## config.mk

```make
export PLATFORM = ihp-sg13g2
export DESIGN_NAME = pipe_hazard_unit_flat
export DESIGN_NICKNAME = d
export VERILOG_FILES = /design/src/rtl/pipe_hazard_if.sv /design/src/rtl/pipe_hazard_unit.sv /design/src/flat_wrapper.sv
export SDC_FILE = /design/constraint.sdc
export NUM_CORES = 1
export LEC_CHECK = 0
export ABC_CLOCK_PERIOD_IN_PS = 1610
export BUFFER_PORTS_ARGS = -buffer_cell sg13g2_buf_1
export CAP_MARGIN = 20
export CORE_UTILIZATION = 47
export DETAILED_ROUTE_END_ITERATION = 10
export PLACE_DENSITY = 0.82
export SETUP_SLACK_MARGIN = 0.1
export SYNTH_ARGS = -nofsm -noshare
export SYNTH_HDL_FRONTEND = slang
export SYNTH_SLANG_ARGS = --single-unit
```

## constraint.sdc

```tcl
create_clock -name clk -period 1.61 [get_ports clk]
set_input_delay 0.0805 -clock clk [delete_from_list [all_inputs] [get_ports clk]]
set_output_delay 0.0805 -clock clk [all_outputs]
set_load 0.02 [all_outputs]
```

## src/rtl/pipe_hazard_if.sv

```systemverilog
// Signal bundle between the pipeline control path and pipe_hazard_unit.
// The perf_stall/perf_flush counters exist only when HAZARD_PERF_EN is defined.
interface pipe_hazard_if #(
    parameter int XLEN  = 32,
    parameter int DEPTH = 3
);
    localparam int SELW = $clog2(DEPTH + 1);

    logic                  id_valid;
    logic [4:0]            id_rs1;
    logic                  id_rs1_re;
    logic [4:0]            id_rs2;
    logic                  id_rs2_re;
    logic [4:0]            id_rd;
    logic                  id_we;
    logic                  id_load;
    logic                  redirect;
    logic [XLEN-1:0]       rf_rd1;
    logic [XLEN-1:0]       rf_rd2;
    logic [DEPTH*XLEN-1:0] fwd_data;

    logic [XLEN-1:0]       op1;
    logic [XLEN-1:0]       op2;
    logic [SELW-1:0]       fwd_sel1;
    logic [SELW-1:0]       fwd_sel2;
    logic                  stall;
    logic                  flush_ifid;
    logic                  bubble;
    logic [DEPTH-1:0]      inflight;
`ifdef HAZARD_PERF_EN
    logic [31:0]           perf_stall;
    logic [31:0]           perf_flush;
`endif

    // Pipeline side: presents the ID instruction and datapath values.
    modport master (
        output id_valid, id_rs1, id_rs1_re, id_rs2, id_rs2_re, id_rd, id_we, id_load,
        output redirect, rf_rd1, rf_rd2, fwd_data,
`ifdef HAZARD_PERF_EN
        input  perf_stall, perf_flush,
`endif
        input  op1, op2, fwd_sel1, fwd_sel2, stall, flush_ifid, bubble, inflight
    );

    modport slave (
        input  id_valid, id_rs1, id_rs1_re, id_rs2, id_rs2_re, id_rd, id_we, id_load,
        input  redirect, rf_rd1, rf_rd2, fwd_data,
`ifdef HAZARD_PERF_EN
        output perf_stall, perf_flush,
`endif
        output op1, op2, fwd_sel1, fwd_sel2, stall, flush_ifid, bubble, inflight
    );
endinterface

```

## src/rtl/pipe_hazard_unit.sv

```systemverilog
// Hazard/forwarding controller: tracks in-flight writes, forwards the youngest match,
// stalls on load-use and squashes on redirect. HAZARD_PERF_EN adds stall/flush counters.
module pipe_hazard_unit #(
    parameter int XLEN     = 32,
    parameter int DEPTH    = 3,
    parameter int LOAD_LAT = 1
) (
    input  logic         clk,
    input  logic         rst,
    pipe_hazard_if.slave hz
);
    localparam int SELW = $clog2(DEPTH + 1);

    logic [DEPTH-1:0] ent_valid;
    logic [DEPTH-1:0] ent_we;
    logic [DEPTH-1:0] ent_load;
    logic [4:0]       ent_rd [DEPTH];

    logic [SELW-1:0]  sel1;
    logic [SELW-1:0]  sel2;
    logic [XLEN-1:0]  data1;
    logic [XLEN-1:0]  data2;
    logic             load_use1;
    logic             load_use2;
    logic             stall;
    logic             accept;

    // Entry 0 is EX; entries shift toward WB every edge and the oldest falls off.
    always_ff @(posedge clk or posedge rst) begin
        if (rst) begin
            ent_valid <= '0;
            ent_we    <= '0;
            ent_load  <= '0;
            for (int k = 0; k < DEPTH; k++) begin
                ent_rd[k] <= 5'd0;
            end
        end else begin
            for (int k = DEPTH - 1; k > 0; k--) begin
                ent_valid[k] <= ent_valid[k-1];
                ent_we[k]    <= ent_we[k-1];
                ent_load[k]  <= ent_load[k-1];
                ent_rd[k]    <= ent_rd[k-1];
            end
            ent_valid[0] <= accept;
            ent_we[0]    <= hz.id_we;
            ent_load[0]  <= hz.id_load;
            ent_rd[0]    <= hz.id_rd;
        end
    end

    // Scan oldest to youngest so the youngest match is the one left standing.
    always_comb begin
        sel1      = '0;
        sel2      = '0;
        data1     = hz.rf_rd1;
        data2     = hz.rf_rd2;
        load_use1 = 1'b0;
        load_use2 = 1'b0;
        for (int k = DEPTH - 1; k >= 0; k--) begin
            if (hz.id_valid && hz.id_rs1_re && (hz.id_rs1 != 5'd0) &&
                ent_valid[k] && ent_we[k] && (ent_rd[k] == hz.id_rs1)) begin
                sel1      = SELW'(k + 1);
                data1     = hz.fwd_data[k*XLEN +: XLEN];
                load_use1 = ent_load[k] && (k < LOAD_LAT);
            end
            if (hz.id_valid && hz.id_rs2_re && (hz.id_rs2 != 5'd0) &&
                ent_valid[k] && ent_we[k] && (ent_rd[k] == hz.id_rs2)) begin
                sel2      = SELW'(k + 1);
                data2     = hz.fwd_data[k*XLEN +: XLEN];
                load_use2 = ent_load[k] && (k < LOAD_LAT);
            end
        end
    end

    // A redirect squashes the ID instruction, so a pending load-use no longer matters.
    assign stall  = (load_use1 || load_use2) && !hz.redirect;
    assign accept = hz.id_valid && !stall && !hz.redirect;

    assign hz.op1        = data1;
    assign hz.op2        = data2;
    assign hz.fwd_sel1   = sel1;
    assign hz.fwd_sel2   = sel2;
    assign hz.stall      = stall;
    assign hz.flush_ifid = hz.redirect;
    assign hz.bubble     = stall || hz.redirect;
    assign hz.inflight   = ent_valid & ent_we;

`ifdef HAZARD_PERF_EN
    logic [31:0] perf_stall_q;
    logic [31:0] perf_flush_q;

    always_ff @(posedge clk or posedge rst) begin
        if (rst) begin
            perf_stall_q <= '0;
            perf_flush_q <= '0;
        end else begin
            if (stall && !hz.redirect && (perf_stall_q != 32'hFFFF_FFFF)) begin
                perf_stall_q <= perf_stall_q + 32'd1;
            end
            if (hz.redirect && (perf_flush_q != 32'hFFFF_FFFF)) begin
                perf_flush_q <= perf_flush_q + 32'd1;
            end
        end
    end

    assign hz.perf_stall = perf_stall_q;
    assign hz.perf_flush = perf_flush_q;
`endif
endmodule

```

## src/flat_wrapper.sv

```systemverilog
// flat-port wrapper written by rule: the top's interface ports become plain ports
module pipe_hazard_unit_flat 
#(
    parameter int XLEN     = 32,
    parameter int DEPTH    = 3,
    parameter int LOAD_LAT = 1
)
  (clk, rst, hz_id_valid, hz_id_rs1, hz_id_rs1_re, hz_id_rs2, hz_id_rs2_re, hz_id_rd, hz_id_we, hz_id_load, hz_redirect, hz_rf_rd1, hz_rf_rd2, hz_fwd_data, hz_op1, hz_op2, hz_fwd_sel1, hz_fwd_sel2, hz_stall, hz_flush_ifid, hz_bubble, hz_inflight);
  pipe_hazard_if #(.XLEN(XLEN), .DEPTH(DEPTH)) hz_i ();
  input  logic clk;
  input  logic rst;
  input wire logic [$bits(hz_i.id_valid)-1:0] hz_id_valid;
  input wire logic [$bits(hz_i.id_rs1)-1:0] hz_id_rs1;
  input wire logic [$bits(hz_i.id_rs1_re)-1:0] hz_id_rs1_re;
  input wire logic [$bits(hz_i.id_rs2)-1:0] hz_id_rs2;
  input wire logic [$bits(hz_i.id_rs2_re)-1:0] hz_id_rs2_re;
  input wire logic [$bits(hz_i.id_rd)-1:0] hz_id_rd;
  input wire logic [$bits(hz_i.id_we)-1:0] hz_id_we;
  input wire logic [$bits(hz_i.id_load)-1:0] hz_id_load;
  input wire logic [$bits(hz_i.redirect)-1:0] hz_redirect;
  input wire logic [$bits(hz_i.rf_rd1)-1:0] hz_rf_rd1;
  input wire logic [$bits(hz_i.rf_rd2)-1:0] hz_rf_rd2;
  input wire logic [$bits(hz_i.fwd_data)-1:0] hz_fwd_data;
  output wire logic [$bits(hz_i.op1)-1:0] hz_op1;
  output wire logic [$bits(hz_i.op2)-1:0] hz_op2;
  output wire logic [$bits(hz_i.fwd_sel1)-1:0] hz_fwd_sel1;
  output wire logic [$bits(hz_i.fwd_sel2)-1:0] hz_fwd_sel2;
  output wire logic [$bits(hz_i.stall)-1:0] hz_stall;
  output wire logic [$bits(hz_i.flush_ifid)-1:0] hz_flush_ifid;
  output wire logic [$bits(hz_i.bubble)-1:0] hz_bubble;
  output wire logic [$bits(hz_i.inflight)-1:0] hz_inflight;
  assign hz_i.id_valid = hz_id_valid;
  assign hz_i.id_rs1 = hz_id_rs1;
  assign hz_i.id_rs1_re = hz_id_rs1_re;
  assign hz_i.id_rs2 = hz_id_rs2;
  assign hz_i.id_rs2_re = hz_id_rs2_re;
  assign hz_i.id_rd = hz_id_rd;
  assign hz_i.id_we = hz_id_we;
  assign hz_i.id_load = hz_id_load;
  assign hz_i.redirect = hz_redirect;
  assign hz_i.rf_rd1 = hz_rf_rd1;
  assign hz_i.rf_rd2 = hz_rf_rd2;
  assign hz_i.fwd_data = hz_fwd_data;
  assign hz_op1 = hz_i.op1;
  assign hz_op2 = hz_i.op2;
  assign hz_fwd_sel1 = hz_i.fwd_sel1;
  assign hz_fwd_sel2 = hz_i.fwd_sel2;
  assign hz_stall = hz_i.stall;
  assign hz_flush_ifid = hz_i.flush_ifid;
  assign hz_bubble = hz_i.bubble;
  assign hz_inflight = hz_i.inflight;
  pipe_hazard_unit #(.XLEN(XLEN), .DEPTH(DEPTH), .LOAD_LAT(LOAD_LAT)) u_core (.clk(clk), .rst(rst), .hz(hz_i));
endmodule
```

==> results of run 1 <==
how the worst max path moves through the flow:
stage / startpoint / to / slack (ns) / cells after the start
3_5_place_dp: u_core.ent_rd[3] / hz_op1[25] / 0.008 / 9
5_1_grt: u_core.ent_rd[5] / hz_op1[13] / -0.15 / 8
4_1_cts: u_core.ent_rd[6] / hz_op1[13] / 0.002 / 8
6_report: u_core.ent_rd[6] / hz_op1[13] / -0.06 / 8
2_1_floorplan: u_core.ent_rd[7] / hz_op2[10] / 0.30 / 7
3_3_place_gp: hz_id_rs1[4] / hz_op1[30] / 0.06 / 10
stage by stage:
stage / instances / util, % / power [uW]
finish: 838 / 72.0 / 1540
CTS: 828 / 68.4 / 1520
global placement: 790 / 60.3 / 1210
floorplan: 507 / - / 1010
global route: 838 / 72.0 / 1620
detailed placement: 790 / 60.3 / 1220
routing by layer:
layer / up-vias / wire [um] / global-route usage (%) / share of wire (%)
Metal1: 2511 / - / - / -
Metal3: 445 / 11300 / 22.1 / 44
Metal5: - / 63 / 0 / 0.25
Metal4: 13 / 2610 / 1.20 / 10
Metal2: 2511 / 11400 / 34.9 / 45
cells in the final DEF, fill, tap and decap left out, types with 7 or more instances in the layout:
master,n
a221oi_1,64
nor4_2,9
dfrbpq_1,8
dlygate4sd3_1,7
buf_4,20
buf_2,94
buf_1,232
dfrbpq_2,14
a22oi_1,18
xor2_1,13
nor3_1,35
a21oi_1,14
nor3_2,15
inv_1,72
nand2_1,37
nor4_1,11
o21ai_1,67
nor2_1,32
buf_8,29
xnor2_1,17
registers in the layout (all words and copies together), names as in the netlist:
| name | cells |
|---|---|
| u_core.ent_rd | 15 |
| u_core.ent_valid | 3 |
| u_core.ent_we | 3 |
| u_core.ent_load | 1 |
cell families after synthesis:
group,count (synthesis),share of synthesized area [%]
compound gates,169,30.8
flops,22,17.2
simple gates,157,22.4
buf+inv,129,22.6
xor+xnor,30,6.96
repair_timing:
item	4_1_cts	5_1_grt
setup buffers	24	10
hold buffers	7	0
hold endpoints to repair	7	0
setup endpoints to repair	69	70
cloned	0	0
gates resized for setup	160	56
pin swaps	55	78
where the power goes:
part | internal [uW] | switching, uW | total (uW)
combinational | 229 | 298 | 527
sequential | 756 | 13.8 | 770
clock | 118 | 125 | 243
worst register-to-register path, stage delays in order (launching register included):
cell      delay (ns)
dfrbpq_2        0.20
xor2_1          0.12
nor4_2          0.20
and4_2          0.25
buf_2           0.10
buf_8           0.08
o21ai_1         0.10
buf_1           0.09
and3_1          0.08
final cells by class:
| cell class | instances | area (um2) |
|---|---|---|
| Clock inverter | 2 | 10.9 |
| Timing Repair Buffer | 383 | 3820 |
| Multi-Input combinational cell | 356 | 3980 |
| Inverter | 70 | 381 |
| Clock buffer | 5 | 72.6 |
| Sequential cell | 22 | 1100 |
| Fill cell | 658 | 3640 |
==> reports/metrics.cfg, run 1 <==
[status]
outcome = complete, but fails checks
violations = negative setup slack

[logic_synthesis]
synth_top_cell_area_share_pct = 17.2
ys_warn_count = 1
synth_fp_nets = 690
synth_common_cells = 70 x inv_1, 67 x o21ai_1, 64 x a221oi_1
syn_area_per_cell_um2 = 12.3
synth_seq_area_share_pct = 17.2
yosysMostFrequentCell = inv_1
synthesis.area_um2 = 6260
syn_inst = 507
synth_flop_cell = dfrbpq_1
synth_area_leader_cell = dfrbpq_1
synth-seq-cells = 22
synthTopCellsByArea = dfrbpq_1 17%, a221oi_1 15%, buf_8 11%, o21ai_1 9.7%, nor3_1 7.2%
ys_types = 30

[critical_path]
path_max_fanout = 7
r2r_slack_ns = 0.28
slowest_delay_ns = 0.32
crit_required_ns = 1.53
cpMostUsedCell = o21ai_1
cp_cell_sequence = xnor2_1 > nand4_1 > or4_2 > buf_8 > buf_1 > o21ai_1 > o21ai_1 > buf_2
reg2reg_depth = 8
slowest_stage = or4_2
worstSetupEndpointType = primary output
rr_endpoint = u_core.ent_valid[0]
crit_buf_inv = 3
path_delay_family = simple AND/OR/NAND/NOR gates
setup.worst_path.class = reg2out
crit-reg2reg-launch = u_core.ent_rd[13]
startpoint_type = register
cp_data_arrival_time_ns = 1.59

[grt]
grt-ovfl-total = 0
grt_pass1_vias = 5276
grt_max_degree = 9
antenna_found_initial = 0
grt_pass1_wl_mm = 36.6
track_usage_pct = 14.2

[floorplan]
die-area_um2 = 22600
io_pins = 257
core_area_um2 = 13000
n_tap_cell = 0
initial_core_util_pct = 48.1
row_count = 30
fp.dieW_um = 150
die_h_um = 150

[route]
totalWireLength_mm = 25.4
dr.first_iter.drc_count = 621
wl_per_cell_um = 30.3
num_vias = 5480
ant_nets = 0
routed_via_density = 6.54
post-route-drc-count = 0
drt_pre_antenna_iters = 5

[clock_tree]
clkSinkCount = 22
htree_levels = 2
clkLatencyLatePin_ns = 0.19
root_buffer = buf_4
cts-buffers-inserted = 5
clock_path_buffers = 2
clkTransAtPathRegs_ns = 0.05
cts_tree = built

[pwr]
vdd_drop_max_mv = 2.41
powerDensity_nw_per_um2 = 164
power.leakage_uw = 0.296

[timing]
worstMarginPinSlew_ns = 0.286
grt_setup_unrepaired = yes
max_freq_ghz = 0.599
whs_ns = 0.0661
relSlewSlack_pct = 88.6
postLayoutSetupSlackWorst_ns = -0.0594
skew_ns = 0.00476
post-route-min-period_ns = 1.67
hold_violations = 0
slew_viol_final = 0
setup_violations = 17
tns_ns = -0.296
drv_fanout = 0
period_share_pct = 104

[min_path]
hold_depth = 2
hold_class = in2reg
holdCritStartpoint = hz_id_valid
whs_endpoint = u_core.ent_valid[0]

[layout]
final_nets = 1021
drive_gt1_share_pct = 23.9
fin_area_um2 = 9370
area_growth_syn_to_layout_pct = 49.7
num_antenna_cells = 0

[flow_run]
max_cap_violations = 0

[place]
dpl_cell_area_um2 = 7840
hpwl_mm = 20.0
routabilityCongestion = 0.580
port_buffers = 256
pre_cts_ws_ns = 0.00834

Power figures use the tool's default switching activity.
==> run 2: changes to the inputs <==
--- a/config.mk
+++ b/config.mk
@@ -8,9 +8,11 @@
 export ABC_CLOCK_PERIOD_IN_PS = 1610
 export BUFFER_PORTS_ARGS = -buffer_cell sg13g2_buf_1
 export CAP_MARGIN = 20
-export CORE_UTILIZATION = 47
+export CELL_PAD_IN_SITES_DETAIL_PLACEMENT = 0
+export CELL_PAD_IN_SITES_GLOBAL_PLACEMENT = 1
+export CORE_UTILIZATION = 32
 export DETAILED_ROUTE_END_ITERATION = 10
-export PLACE_DENSITY = 0.82
+export PLACE_DENSITY = 0.81
 export SETUP_SLACK_MARGIN = 0.1
 export SYNTH_ARGS = -nofsm -noshare
 export SYNTH_HDL_FRONTEND = slang
==> reports/metrics.cfg, run 2 (synthesis gave the netlist of run 1 again) <==
[status]
outcome = finished, final reports clean

[critical_path]
cp_data_arrival_time_ns = 1.53
cp_cell_sequence = xnor2_1 > nand4_1 > buf_2 > or3_2 > buf_8 > buf_4 > buf_8 > a221oi_1 > o21ai_1 > buf_2
crit_start = u_core.ent_rd[1]
slowest_stage = or3_2
crit-reg2reg-launch = u_core.ent_rd[12]
worstSetupEndpoint = hz_op1[19]
startpoint_type = register
setup.worst_path.class = reg2out
rr_endpoint = u_core.ent_valid[0]
worstSetupEndpointType = primary output
cp.depth = 10
reg2reg_depth = 7
r2r_slack_ns = 0.37
crit_required_ns = 1.53
crit_buf_inv = 5
path_max_fanout = 4
slowest_delay_ns = 0.21
path_delay_family = buffers and inverters

[clock_tree]
cts_tree = built
clkSinkCount = 22
clkLatencyLatePin_ns = 0.14
clkTransAtPathRegs_ns = 0.03
htree_levels = 2
hold_buffers = 0
clock_path_buffers = 2
root_buffer = buf_8
cts-buffers-inserted = 5

[route]
wl_per_cell_um = 31.2
dr.first_iter.drc_count = 398
drt_pre_antenna_iters = 5
routed_via_density = 6.21
totalWireLength_mm = 26.3
num_vias = 5239
post-route-drc-count = 0
ant_nets = 0

[layout]
drive_gt1_share_pct = 25.9
regMostFlops = u_core.ent_rd
largest_reg_flops = 15
largest_registers = u_core.ent_rd (15), u_core.ent_valid (3), u_core.ent_we (3)
layout_common_cells = 241 x buf_1, 93 x buf_2, 71 x inv_1, 67 x o21ai_1, 64 x a221oi_1
layout_commonest_cell = buf_1
area_growth_syn_to_layout_pct = 54.8
final_nets = 1027
num_antenna_cells = 0

[floorplan]
die-area_um2 = 30600
io_pins = 257
die_h_um = 175
core_area_um2 = 18900
initial_core_util_pct = 33.0
n_tap_cell = 0
fp.dieW_um = 175
row_count = 36

[place]
routabilityCongestion = 0.578
port_buffers = 256
pre_cts_ws_ns = 0.0179
hpwl_mm = 21.4

[grt]
grt_pass1_vias = 5134
antenna_found_initial = 0
grt_pass1_wl_mm = 36.9
grt-ovfl-total = 0
grt_max_degree = 9
track_usage_pct = 10.6

[pwr]
power.leakage_uw = 0.636
powerDensity_nw_per_um2 = 173
vdd_drop_max_mv = 3.65

[timing]
drv_fanout = 0
postLayoutSetupSlackWorst_ns = 0.00283
worstMarginPinSlew_ns = 0.231
max_freq_ghz = 0.622
whs_ns = 0.0202
period_share_pct = 99.8
hold_violations = 0
slew_viol_final = 0
skew_ns = 0.00243
setup_violations = 0
post-route-min-period_ns = 1.61
relSlewSlack_pct = 90.8
grt_setup_unrepaired = yes

[min_path]
hold_class = in2reg

[flow_run]
max_cap_violations = 0

## run 2: changes by cell type in the layout (fill, tap and decap cells not counted), moves of 7 or more
cell,before,now
a21oi_1,14,3
a21oi_2,4,15
buf_1,232,241
dlygate4sd3_1,7,0
nor4_1,11,0
nor4_2,9,20
## run 2: layer usage
layer	up-vias	wire (um)	part of all wire, %	track usage (%)
Metal1	2535	-	-	-
Metal2	2414	12800	49	25.7
Metal3	277	12000	46	17.3
Metal4	13	1490	5.6	0.192
Metal5	-	39	0.15	0
## run 2: worst min path at each step
stage,startpoint,end,slack [ns],cells past startpoint
3_3_place_gp,hz_id_rd[2],u_core.ent_rd[12],0.17,1
5_1_grt,hz_id_rd[3],u_core.ent_rd[13],0.01,1
3_5_place_dp,hz_id_rd[0],u_core.ent_rd[10],0.17,1
2_1_floorplan,hz_id_load,u_core.ent_load[0],0.11,0
6_report,hz_id_rd[2],u_core.ent_rd[12],0.02,1
4_1_cts,hz_id_rd[0],u_core.ent_rd[10],0.02,1
## run 2: area by class of cell
cell class	instances	area (um2)
timing repair buffer	389	3950
fill	1174	9260
sequential	22	1100
inverter	70	383
multi-input combinational	356	4130
clock inverter	2	10.9
clock buffer	5	118
## run 2: repair_timing
action,4_1_cts,5_1_grt
gates resized for setup,119,111
setup buffers,25,20
setup endpoints to repair,69,70
pin swaps,43,122
## run 2: power by group
group	internal, uW	switching (uW)
logic	231	303
registers	756	13.8
clock network	233	137
## run 2: through the flow
step	power, uW	instance area (um2)	instances	TNS [ns]	util (%)
finish	1670	9690	844	0	51.1
global route	1740	9690	844	-0.880	51.1
CTS	1640	8710	824	0	46.0
detailed placement	1230	7900	792	0	41.7
global placement	1220	7900	792	0	41.7
floorplan	1010	6260	507	0	-
